`config.mk`:
```
export PLATFORM = asap7
export DESIGN_NAME = issue_queue
export DESIGN_NICKNAME = d
export VERILOG_FILES = /design/src/rtl/mips_core_pkg.sv /design/src/rtl/iq_age_select.sv /design/src/rtl/issue_queue.sv
export SDC_FILE = /design/constraint.sdc
export NUM_CORES = 1
export LEC_CHECK = 0
export BUFFER_PORTS_ARGS = -buffer_cell BUFx2_ASAP7_75t_R
export CORE_MARGIN = 1
export CORE_UTILIZATION = 60
export CORNER = WC
export CTS_CLUSTER_DIAMETER = 20
export DETAILED_ROUTE_END_ITERATION = 7
export PLACE_DENSITY = 0.8
export SETUP_SLACK_MARGIN = 15.0
export SLEW_MARGIN = 20
export SYNTH_ARGS = -nofsm -noshare
export SYNTH_HDL_FRONTEND = slang
export SYNTH_HIERARCHICAL = 1
export SYNTH_MINIMUM_KEEP_SIZE = 0
export SYNTH_SLANG_ARGS = --single-unit
```
`constraint.sdc`:
```
# times in ps, capacitances in fF
create_clock -name clk -period 1413 [get_ports clk]
set_input_delay 282.6 -clock clk [delete_from_list [all_inputs] [get_ports clk]]
set_output_delay 282.6 -clock clk [all_outputs]
set_load 1 [all_outputs]
```
`src/rtl/mips_core_pkg.sv`:
```
// Shared MIPS core types: instruction-queue entry, physical register tag and
// issue-queue defaults.
package mips_core_pkg;

  localparam int unsigned MIPS_PREG_W      = 6;
  localparam int unsigned STAMP_W          = 32;
  localparam int unsigned IQ_DEFAULT_DEPTH = 8;

  typedef logic [MIPS_PREG_W-1:0] preg_t;

  typedef struct packed {
    logic               valid;
    logic               ready;
    logic [STAMP_W-1:0] count;
    logic [31:0]        instr;
    logic               uses_rs;
    logic               uses_rt;
    preg_t              rs_phys;
    preg_t              rt_phys;
    preg_t              rw_phys;
  } Instr_Queue_Entry_t;

endpackage

```
`src/rtl/iq_age_select.sv`:
```
// Oldest-ready picker: grants the ready entry that no other ready entry is
// older than. older[j*DEPTH+i] = 1 means entry j was dispatched before entry i.
module iq_age_select #(
  parameter int unsigned DEPTH = 8
) (
  input  logic [DEPTH-1:0]       ready,
  input  logic [DEPTH*DEPTH-1:0] older,
  output logic [DEPTH-1:0]       grant,
  output logic                   grant_valid
);

  always_comb begin
    grant = '0;
    for (int unsigned i = 0; i < DEPTH; i++) begin
      grant[i] = ready[i];
      for (int unsigned j = 0; j < DEPTH; j++) begin
        if (ready[j] && older[j*DEPTH+i]) grant[i] = 1'b0;
      end
    end
  end

  assign grant_valid = |grant;

endmodule

```
`src/rtl/issue_queue.sv`:
```
// Out-of-order issue queue with tag-broadcast wakeup and age-matrix select.
// Optional ISSUE_QUEUE_STATS_EN adds stall/issue/empty saturating counters.
module issue_queue
  import mips_core_pkg::*;
#(
  parameter int unsigned DEPTH      = IQ_DEFAULT_DEPTH,
  parameter int unsigned PREG_W     = MIPS_PREG_W,
  parameter int unsigned NUM_WAKEUP = 2
) (
  input  logic                         clk,
  input  logic                         rst,
  input  logic                         dispatch_valid,
  output logic                         dispatch_ready,
  input  Instr_Queue_Entry_t           dispatch_entry,
  input  logic                         dispatch_rs_rdy,
  input  logic                         dispatch_rt_rdy,
  input  logic [NUM_WAKEUP-1:0]        wakeup_valid,
  input  logic [NUM_WAKEUP*PREG_W-1:0] wakeup_tag,
  output logic                         issue_valid,
  input  logic                         issue_ready,
  output Instr_Queue_Entry_t           issue_entry,
  input  logic                         flush,
  output logic [$clog2(DEPTH+1)-1:0]   occupancy
`ifdef ISSUE_QUEUE_STATS_EN
  ,
  output logic [31:0]                  stat_full,
  output logic [31:0]                  stat_issue,
  output logic [31:0]                  stat_empty
`endif
);

  localparam int unsigned OCC_W = $clog2(DEPTH+1);

  Instr_Queue_Entry_t       ent_q [DEPTH];
  logic [DEPTH-1:0]         valid_q, rs_rdy_q, rt_rdy_q;
  logic [DEPTH*DEPTH-1:0]   older_q;
  logic [OCC_W-1:0]         occ_q;
  logic [STAMP_W-1:0]       stamp_q;

  logic [DEPTH-1:0]         ready_vec, grant, free_oh, wake_rs, wake_rt;
  logic                     grant_valid, free_found;
  logic                     dispatch_fire, issue_fire;
  logic                     disp_rs_rdy, disp_rt_rdy;
  Instr_Queue_Entry_t       disp_ent;
  preg_t                    wtag [NUM_WAKEUP];

  always_comb begin
    for (int unsigned k = 0; k < NUM_WAKEUP; k++)
      wtag[k] = preg_t'(wakeup_tag[k*PREG_W +: PREG_W]);
  end

  always_comb begin
    for (int unsigned i = 0; i < DEPTH; i++)
      ready_vec[i] = valid_q[i] && (rs_rdy_q[i] || !ent_q[i].uses_rs)
                                && (rt_rdy_q[i] || !ent_q[i].uses_rt);
  end

  iq_age_select #(.DEPTH(DEPTH)) u_age_select (
    .ready       (ready_vec),
    .older       (older_q),
    .grant       (grant),
    .grant_valid (grant_valid)
  );

  assign issue_valid    = grant_valid && !flush && !rst;
  assign dispatch_ready = (occ_q < OCC_W'(DEPTH)) && !flush && !rst;
  assign dispatch_fire  = dispatch_valid && dispatch_ready;
  assign issue_fire     = issue_valid && issue_ready;
  assign occupancy      = occ_q;

  always_comb begin
    free_oh    = '0;
    free_found = 1'b0;
    for (int unsigned i = 0; i < DEPTH; i++) begin
      if (!valid_q[i] && !free_found) begin
        free_oh[i] = 1'b1;
        free_found = 1'b1;
      end
    end
  end

  always_comb begin
    issue_entry = '0;
    for (int unsigned i = 0; i < DEPTH; i++)
      if (grant[i]) issue_entry = ent_q[i];
    issue_entry.valid = issue_valid;
    issue_entry.ready = 1'b1;
  end

  // Source readiness at dispatch also catches a same-cycle broadcast.
  always_comb begin
    disp_ent       = dispatch_entry;
    disp_ent.valid = 1'b1;
    disp_ent.ready = 1'b0;
    disp_ent.count = stamp_q;
    disp_rs_rdy = dispatch_rs_rdy || !dispatch_entry.uses_rs || (dispatch_entry.rs_phys == '0);
    disp_rt_rdy = dispatch_rt_rdy || !dispatch_entry.uses_rt || (dispatch_entry.rt_phys == '0);
    for (int unsigned k = 0; k < NUM_WAKEUP; k++) begin
      if (wakeup_valid[k] && dispatch_entry.rs_phys == wtag[k]) disp_rs_rdy = 1'b1;
      if (wakeup_valid[k] && dispatch_entry.rt_phys == wtag[k]) disp_rt_rdy = 1'b1;
    end
  end

  always_comb begin
    wake_rs = '0;
    wake_rt = '0;
    for (int unsigned i = 0; i < DEPTH; i++) begin
      for (int unsigned k = 0; k < NUM_WAKEUP; k++) begin
        if (wakeup_valid[k] && ent_q[i].rs_phys == wtag[k]) wake_rs[i] = 1'b1;
        if (wakeup_valid[k] && ent_q[i].rt_phys == wtag[k]) wake_rt[i] = 1'b1;
      end
    end
  end

  always_ff @(posedge clk) begin
    if (rst) begin
      valid_q  <= '0;
      rs_rdy_q <= '0;
      rt_rdy_q <= '0;
      older_q  <= '0;
      occ_q    <= '0;
      stamp_q  <= '0;
    end else if (flush) begin
      valid_q <= '0;
      older_q <= '0;
      occ_q   <= '0;
    end else begin
      rs_rdy_q <= rs_rdy_q | wake_rs;
      rt_rdy_q <= rt_rdy_q | wake_rt;
      for (int unsigned i = 0; i < DEPTH; i++) begin
        if (issue_fire && grant[i]) begin
          valid_q[i] <= 1'b0;
          for (int unsigned j = 0; j < DEPTH; j++) begin
            older_q[i*DEPTH+j] <= 1'b0;
            older_q[j*DEPTH+i] <= 1'b0;
          end
        end
        // Written after the issue clear so the new column wins for this slot.
        if (dispatch_fire && free_oh[i]) begin
          ent_q[i]    <= disp_ent;
          valid_q[i]  <= 1'b1;
          rs_rdy_q[i] <= disp_rs_rdy;
          rt_rdy_q[i] <= disp_rt_rdy;
          for (int unsigned j = 0; j < DEPTH; j++) begin
            older_q[i*DEPTH+j] <= 1'b0;
            older_q[j*DEPTH+i] <= valid_q[j] && !(issue_fire && grant[j]);
          end
        end
      end
      if (dispatch_fire) stamp_q <= stamp_q + STAMP_W'(1);
      case ({dispatch_fire, issue_fire})
        2'b10:   occ_q <= occ_q + OCC_W'(1);
        2'b01:   occ_q <= occ_q - OCC_W'(1);
        default: ;
      endcase
    end
  end

`ifdef ISSUE_QUEUE_STATS_EN
  always_ff @(posedge clk) begin
    if (rst) begin
      stat_full  <= '0;
      stat_issue <= '0;
      stat_empty <= '0;
    end else begin
      if (dispatch_valid && !dispatch_ready && stat_full != '1) stat_full <= stat_full + 32'd1;
      if (issue_fire && stat_issue != '1) stat_issue <= stat_issue + 32'd1;
      if (occ_q == '0 && stat_empty != '1) stat_empty <= stat_empty + 32'd1;
    end
  end
`endif

endmodule
```
==> results.cfg, run 1 <==
[status]
status = finished clean

[clock_network]
cts_setup_buffers = 0
holdBufCountCts = 0
cts_buffer_depth = 3
cts_inserted_buffers = 43
clk_pin_slew_ps = 25
clkLatencyLatePin_ps = 145
cts_tree = built
cts.sinks = 788
cts_resized = 0
htreeDepth = 2
root_buffer = BUFx8

[route]
wire_per_inst_um = 2.69
via_per_inst = 8.57
dr_total_vias = 39200
m3_length_um = 5900
drc = 0
dr_wl_m4_um = 1760
antenna_left = 0
dr.pass1.iters = 4
m2Wirelength_um = 4420
drt-initial-drc-count = 1056
drt-total-wl_um = 12300

[worst_setup_path]
crit_type = flop to primary output
path_cells = AO221x1 > INVx1 > INVx1 > OR4x1 > NOR2x2 > AND2x2 > BUFx2 > AO221x1 > AO221x1 > AO221x1 > AO22x1 > BUFx2
cp-end-kind = primary output
worstPathRequired_ps = 1130
cp_slowest_cell = DFFHQNx3
critPathMaxFanout = 29
cp.arrival_ps = 1052
cpPeakStageDelay_ps = 172
start_kind = flop
ff2ff_setup_slack_ps = 351
cpMostUsedCell = AO221x1

[grt]
grt_overflow_total = 0
grt_pass1_wl_um = 18700
grt_usage_pct = 13.3
grt_pass1_vias = 34700
grt_max_degree = 92

[sta]
slew_violations = 0
rsz0062_at_grt = false
setup_viol = 0
min_period_ps = 1335
finClkSkew_ps = 18.7
relSlewSlack_pct = 17.7
max_freq_mhz = 749
timing.final.crit_share_pct = 94.5
setup_tns_ps = 0
finalHoldViolations = 0
setup_slack_ps = 78.0
tightest_slew_ps = 263

[logic_synthesis]
netlist_area_um2 = 573
synth_warnings = 33
synth_top_area_share_pct = 40.1
ys_seq_elements = 788
syn-instance-count = 4393
synth_area_leaders = DFFHQNx1 (40%), AOI21x1 (7.7%), AO221x1 (6.6%)
yosysUniqueCellTypes = 41
yosysTopAreaCell = DFFHQNx1
ys.flop_type = DFFHQNx1
async_flop_share_pct = 0
seq_area_frac_synth_pct = 40.1
synth_area_per_cell_um2 = 0.130

[floorplanning]
die_x_um = 32.9
core_um2 = 949
io_pins = 199
die_h_um = 32.9
start_util_pct = 60.4
fp-row-count = 114
die_area_um2 = 1080

[placed_design]
io_buffers = 163
gp_congestion = 0.580
pre_cts_ws_ps = 243
dp.cells = 4484
hpwl_um = 7460

[final_layout]
final_nets = 4359
multi_input_area_um2 = 288
drive_gt1_share_pct = 25.7
instances_no_fill = 4568
fill_cells = 4804
diodes = 0
syn2layout_area_growth_pct = 2.77
register_area_um2 = 230

[power]
cellPowerDensity_nw_per_um2 = 1750
fin_total_pwr_uw = 1030
ir_drop_uv = 955
power.leakage_uw = 7.78

[run]
cap_violations = 0

[min_path]
hold_class = flop to flop
-- power by group --
part / internal [µW] / total [µW] / switching (µW)
Sequential: 551 / 561 / 8.47
Combinational: 40.2 / 80.0 / 34.7
Clock: 212 / 391 / 179
Total: 802 / 1030 / 222
-- placed cells by master (no fill, tap or decap), types with 14 or more instances in the layout --
master / n
INVx1: 533
OA211x2: 20
AOI21x1: 376
AO22x1: 96
OR2x2: 14
BUFx5: 19
AND4x1: 80
AO32x1: 19
XOR2x2: 194
AO221x1: 260
OAI21x1: 16
NAND2x1: 235
BUFx2: 188
OR3x1: 35
AO21x1: 377
AND3x1: 151
OR4x1: 36
DFFHQNx1: 786
BUFx3: 15
OA21x2: 220
AND2x2: 297
NOR2x1: 125
BUFx16f: 43
XNOR2x2: 30
-- area by class of cell --
cell class                      instances  area share, %
Multi-Input combinational cell       2641           48.9
Inverter                              533           3.96
Sequential cell                       788           39.0
Clock inverter                          9          0.116
Clock buffer                           67           3.05
Tie cell                                9         0.0668
Tap cell                              286           1.42
Timing Repair Buffer                  235           3.50
-- worst max-delay path: cells and delay by family, from the launching register on --
family | cells | cell delay, ps
AOI/OAI and AO/OA | 5 | 257
and+or+nand+nor | 3 | 193
buffers and inverters | 4 | 265
DFF | 1 | 172
-- sequential cells by signal (all words and copies together) (netlist names) --
signal     flops
stamp_q       32
ent_q        672
rs_rdy_q       8
valid_q        8
older_q       56
rt_rdy_q       8
occupancy      4
-- stage by stage --
stage | util, % | hold slack [ps] | area, µm²
global placement | 59.8 | 81.6 | 568
CTS | 61.8 | 82.4 | 587
floorplan | - | 79.9 | 574
global route | 62.1 | 83.4 | 589
finish | 62.1 | 81.7 | 589
detailed placement | 59.9 | 82.3 | 568
-- cells in the mapped netlist, types with 30 or more instances --
cell and count:
AND2x2 297, AOI21x1 376, BUFx2 412, NOR2x1 125, AND3x1 151, OA21x2 220, XOR2x2 194, AO221x1 260
AO21x1 377, OR4x1 36, NAND2x1 235, XNOR2x2 30, INVx1 533, OR3x1 35, AND4x1 80, DFFHQNx1 788
AO22x1 96
-- layer usage --
metal / vias up / part of all wire (%) / GRT usage (%)
M1: 14600 / - / -
M2: 21400 / 36 / 33.3
M3: 2950 / 48 / 27.1
M4: 237 / 14 / 2.86
M5: 2 / 1.8 / 1.71
M6: 0 / 0.0081 / 0
M7: - / 0 / 0
-- cell families (layout without fill, tap and decap cells) --
logic type	count (synthesis)	after routing	share of synthesized area, %
flip-flops	788	788	40.1
AND/OR/NAND/NOR	988	988	15.5
XOR/XNOR	224	224	6.27
adder cells (fa/ha/maj)	1	1	0.0356
other	2	9	0.0153
buffers and inverters	962	844	9.67
AO/OA/AOI/OAI	1428	1428	28.5
-- worst paths after layout --
kind	startpoint	end	cells after the start
min	ent_q[1][232]$_DFFE_PP_	ent_q[1][232]$_DFFE_PP_	1
min reg2reg	ent_q[1][232]$_DFFE_PP_	ent_q[1][232]$_DFFE_PP_	1
max	valid_q[0]$_SDFFE_PP0P_	issue_entry[43]	12
max reg2reg	valid_q[0]$_SDFFE_PP0P_	occupancy[2]$_SDFFE_PP0P_	15
Note: power is estimated with default switching activity, not from simulation.
==> run 2, diff against run 1 <==
Settings changed: PLACE_DENSITY 0.8 to 0.81, SKIP_LAST_GASP set to 1.
==> run 2 against run 1 <==
Via count barely moved. Clock-buffer cell count fell by 2. Highest routed layer unchanged. Total power fell by 0.85%. Routed wire length rose by 0.79%. Critical path depth rose by 1. Sequential cell count did not move.
==> results.cfg, run 2 (synthesized netlist as in run 1, its figures left out) <==
[route]
antenna_left = 0
drc = 0
dr.pass1.iters = 4
dr_total_vias = 39100
m3_length_um = 5940
wire_per_inst_um = 2.71
via_per_inst = 8.55
drt-total-wl_um = 12400
m2Wirelength_um = 4440
dr_wl_m4_um = 1750
drt-initial-drc-count = 1052

[floorplanning]
die_h_um = 32.9
start_util_pct = 60.4
die_x_um = 32.9
core_um2 = 949
fp-row-count = 114
die_area_um2 = 1080
io_pins = 199

[sta]
min_period_ps = 1318
finalHoldViolations = 0
setup_tns_ps = 0
tightest_slew_ps = 256
relSlewSlack_pct = 19.9
setup_viol = 0
timing.final.crit_share_pct = 93.2
slew_violations = 0
finClkSkew_ps = 17.8
max_freq_mhz = 759
rsz0062_at_grt = false
setup_slack_ps = 95.4

[worst_setup_path]
worstPathRequired_ps = 1130
crit_type = flop to primary output
rr_startpoint = valid_q[3]$_SDFFE_PP0P_
cp-end-kind = primary output
ff2ff_setup_slack_ps = 319
cp.arrival_ps = 1035
start_kind = flop
startpoint = valid_q[3]$_SDFFE_PP0P_
critPathMaxFanout = 32

[grt]
grt_pass1_vias = 34700
grt_overflow_total = 0
grt_max_degree = 90
grt_pass1_wl_um = 18800
grt_usage_pct = 13.4

[final_layout]
top_regs = ent_q x672, older_q x56, stamp_q x32
drive_gt1_share_pct = 25.9
syn2layout_area_growth_pct = 3.00
final_nets = 4367
regMostFlops = ent_q
largest_register_ff_count = 672
diodes = 0
instances_no_fill = 4577
final_cell_mix = DFFHQNx1 (786), INVx1 (533), AO21x1 (377)
final_common_cell = DFFHQNx1

[power]
p_int_uw = 791
p_sw_share_pct = 21.9
p_sw_uw = 225
ir_drop_uv = 1010
p_seq_share_pct = 54.8
pwr-share-comb_pct = 7.8
clockPowerShare_pct = 37.3
power.leakage_uw = 7.85
cellPowerDensity_nw_per_um2 = 1730

[status]
status = finished clean

[clock_network]
htreeDepth = 2
cts_buffer_depth = 3
cts_resized = 0
clkLatencyLatePin_ps = 148
root_buffer = BUFx8
clk_pin_slew_ps = 24
cts_tree = built
cts_inserted_buffers = 43
cts.sinks = 788
cts_setup_buffers = 0
holdBufCountCts = 0

[placed_design]
hpwl_um = 7580
pre_cts_ws_ps = 259
gp_congestion = 0.590
dp.cells = 4483
io_buffers = 163

[min_path]
hold_class = flop to flop
min_from = ent_q[1][69]$_DFFE_PP_

[run]
cap_violations = 0
run 2: power groups by stage:
stage	Clock (µW)	Sequential, µW	Combinational, µW
after CTS	382	562	79.3
after global routing	397	562	83.6
after global placement	0	579	77.9
after detailed placement	0	579	78.7
final	382	561	80.3
after floorplan	0	578	68.2
run 2: routing by layer:
layer	GRT usage, %	vias to the layer above	share of wire, %
M7	0	-	0
M2	33.1	21300	36
M4	2.99	297	14
M1	-	14600	-
M3	27.2	2926	48
M5	1.96	4	2.2
M6	0	0	0.032
run 2: cell type report:
type                    instances  area (µm²)
fillers                      4824         359
multi-input cells            2641         288
flip-flops and latches        788         230
inverters                     533        23.3
repair buffers                243        22.5
clock buffers                  65        16.9
well taps                     286        8.34
clock inverters                12        1.15
tie cells                       9       0.394
run 2: final timing paths:
check | end | depth (start not counted)
hold reg to reg | ent_q[1][69]$_DFFE_PP_ | 1
hold / removal | ent_q[1][69]$_DFFE_PP_ | 1
setup reg to reg | older_q[12]$_SDFFE_PP0P_ | 13
setup / recovery | issue_entry[15] | 13
run 2: stage by stage:
step / hold WS (ps) / cell area, µm² / power [µW] / utilization (%)
6_report: 81.7 / 590 / 1020 / 62.2
5_1_grt: 82.8 / 590 / 1040 / 62.2
4_1_cts: 82.4 / 586 / 1020 / 61.8
3_5_place_dp: 82.4 / 568 / 658 / 59.8
3_3_place_gp: 81.6 / 568 / 656 / 59.8
2_1_floorplan: 79.9 / 574 / 646 / -
run 2: worst max-delay path, stage by stage, from the launching register on:
cell and delay (ps):
DFFHQNx3 175, AO221x1 68, INVx1 60, AO22x1 56
OR4x1 36, NOR2x2 22, INVx1 14, AND2x2 119
BUFx5 104, AO221x1 57, AO221x1 47, AO221x1 46
AO22x1 36, BUFx2 30
==> run 3, diff against run 2 <==
Settings changed: MAX_ROUTING_LAYER set to M5, SYNTH_HIERARCHICAL 1 to unset, SYNTH_MINIMUM_KEEP_SIZE 0 to unset.
==> run 3 against run 2 <==
Core utilization increased by 0.29 points. Routed wire length barely moved. Sequential cell count unchanged. Cell count shrank 13%. Non-clock buffer count is 7 lower. Die area fell by 4.7%. Synthesized cell count fell by 14%. Largest cell class unchanged. Fmax increased by 5.8%. Highest routed layer is now M5. Clock skew rose by 1.3 ps. Global-route usage grew 4.7 points. Register-to-register slack improved by 210 ps. First-iteration DRC count fell by 2.0%.
==> results.cfg, run 3 <==
[status]
status = finished clean

[sta]
setup_viol = 0
setup_tns_ps = 0
slew_violations = 0
max_freq_mhz = 803
finalHoldViolations = 0
timing.final.crit_share_pct = 88.2
tightest_slew_ps = 252
min_period_ps = 1246
finClkSkew_ps = 19.1
rsz0062_at_grt = false
relSlewSlack_pct = 21.3
hold_ws_ps = 77.3

[power]
ir_drop_uv = 941
clockPowerShare_pct = 36.8
pwr-share-comb_pct = 7.8
p_seq_share_pct = 55.4
power.leakage_uw = 7.81
cellPowerDensity_nw_per_um2 = 1830
p_int_uw = 797
p_sw_uw = 229
p_sw_share_pct = 22.1

[logic_synthesis]
async_flop_share_pct = 0
synth_top_area_share_pct = 42.2
seq_area_frac_synth_pct = 42.2
yosysTopAreaCell = DFFHQNx1
ys_seq_elements = 788
synth_common_cells = DFFHQNx1 (788), BUFx2 (380), NAND2x1 (286), OA21x2 (285), AOI21x1 (264)
netlist_area_um2 = 545
yosysUniqueCellTypes = 35
ys.flop_type = DFFHQNx1
synth_most_common_cell = DFFHQNx1
synth_area_per_cell_um2 = 0.145
synth_area_leaders = DFFHQNx1 (42%), AOI21x1 (5.7%), AO222x2 (5.4%)
synth_warnings = 1
syn-instance-count = 3768
synth.net_count = 3876

[run]
cap_violations = 0

[worst_setup_path]
worstPathRequired_ps = 1130
cp.arrival_ps = 963
cp_slowest_cell = BUFx6f
cp-end-kind = primary output
path_cells = INVx1 > AO221x1 > OA22x2 > AND3x1 > BUFx6f > NOR2x1 > BUFx3 > AO222x2 > OAI22x1 > BUFx2
critPathMaxFanout = 90
cpPeakStageDelay_ps = 110
ff2ff_setup_slack_ps = 532
start_kind = flop
crit_type = flop to primary output

[clock_network]
clk_pin_slew_ps = 24
cts.sinks = 788
clkLatencyLatePin_ps = 147
cts_inserted_buffers = 43
cts_buffer_depth = 3
holdBufCountCts = 0
cts_setup_buffers = 0
cts_resized = 0
root_buffer = BUFx8
cts_tree = built
htreeDepth = 2

[floorplanning]
core_um2 = 901
die_h_um = 32.1
die_area_um2 = 1030
die_x_um = 32.1
io_pins = 199
fp-row-count = 111
start_util_pct = 60.4

[route]
dr_total_vias = 36400
via_per_inst = 9.16
antenna_left = 0
wire_per_inst_um = 3.11
drt-initial-drc-count = 1031
dr.pass1.iters = 4
drc = 0
drt-total-wl_um = 12400

[placed_design]
dpl_cell_area_um2 = 543
gp_congestion = 0.671
hpwl_um = 7480
io_buffers = 163

[final_layout]
top_regs = ent_q x672, older_q x56, stamp_q x32
fill_cells = 4501
multi_input_area_um2 = 285
final_nets = 3775
diodes = 0
register_area_um2 = 230
final_area_um2 = 563
drive_gt1_share_pct = 36.8
final_cell_mix = DFFHQNx1 (785), NAND2x1 (286), OA21x2 (285)
final_common_cell = DFFHQNx1
largest_register_ff_count = 672
syn2layout_area_growth_pct = 3.46
regMostFlops = ent_q

[grt]
use_m4_pct = 2.96
grt_pass1_wl_um = 18300
gr-max-usage-layer = M2
grt_max_degree = 91
grt_util_m3_pct = 28.8
grt_usage_pct = 18.0
grt_pass1_vias = 32100
grt_overflow_total = 0
use_m2_pct = 33.6

[min_path]
hold_class = flop to flop
==> run 3: changes by cell type in the layout (fill, tap and decap cells not counted), sizes merged, moves of 75 or more <==
cell   delta
OA22    +105
AOI21   -112
OAI22    +75
INV     -487
AND2    -104
AO222   +168
AO21    -119
AO221   -226
AO22     -98
==> run 3: final timing paths <==
path | from | endpoint | cells after the start
setup / recovery | ent_q[1][270]$_DFFE_PP_ | issue_entry[4] | 10
hold / removal | ent_q[1][248]$_DFFE_PP_ | ent_q[1][248]$_DFFE_PP_ | 1
setup reg to reg | stamp_q[3]$_SDFFE_PP0P_ | stamp_q[31]$_SDFFE_PP0P_ | 9
hold reg to reg | ent_q[1][248]$_DFFE_PP_ | ent_q[1][248]$_DFFE_PP_ | 1
==> run 3: final cells by class <==
| cell class | count | area share [%] |
|---|---|---|
| repair buffers | 236 | 3.55 |
| clock inverters | 8 | 0.220 |
| inverters | 52 | 0.409 |
| multi-input cells | 2545 | 50.5 |
| clock buffers | 72 | 3.07 |
| tie cells | 1 | 0.00776 |
| well taps | 278 | 1.44 |
| flip-flops and latches | 788 | 40.8 |
==> run 3: cells by family after synthesis <==
logic type	after synthesis	share of synthesized area, %
AOI/OAI and AO/OA	1267	28.2
other	1	0.00803
DFF	788	42.2
adders and majority gates	1	0.0375
and+or+nand+nor	1050	17.3
buffers and inverters	434	5.54
xor gates and xnor gates	227	6.68
==> run 3: per-layer routing <==
metal	wire length, µm	up-vias	part of all wire, %
M7	0	-	0
M1	-	13300	-
M6	0	0	0
M3	6050	2608	49
M5	271	0	2.2
M2	4540	20300	37
M4	1530	245	12
==> run 3: critical path, delay by kind of cell, from the launching register on <==
kind	cells	cell delay (ps)
DFF	1	102
and+or+nand+nor	2	111
buffers and inverters	4	299
AOI/OAI and AO/OA	4	270
==> run 3: power groups by stage <==
stage | combinational (µW) | sequential, µW | clock (µW)
6_report | 80.2 | 573 | 381
3_3_place_gp | 78.2 | 589 | 0
4_1_cts | 79.5 | 573 | 381
2_1_floorplan | 68.3 | 587 | 0
3_5_place_dp | 79.2 | 590 | 0
5_1_grt | 83.1 | 574 | 394
==> run 3: through the flow <==
stage | util (%) | total power [µW] | cells | setup slack (ps)
3_3_place_gp | 60.2 | 668 | 3887 | 306
2_1_floorplan | - | 656 | 3768 | 416
5_1_grt | 62.5 | 1050 | 3980 | 151
4_1_cts | 62.2 | 1030 | 3969 | 169
3_5_place_dp | 60.2 | 669 | 3889 | 303
6_report | 62.5 | 1030 | 3980 | 167
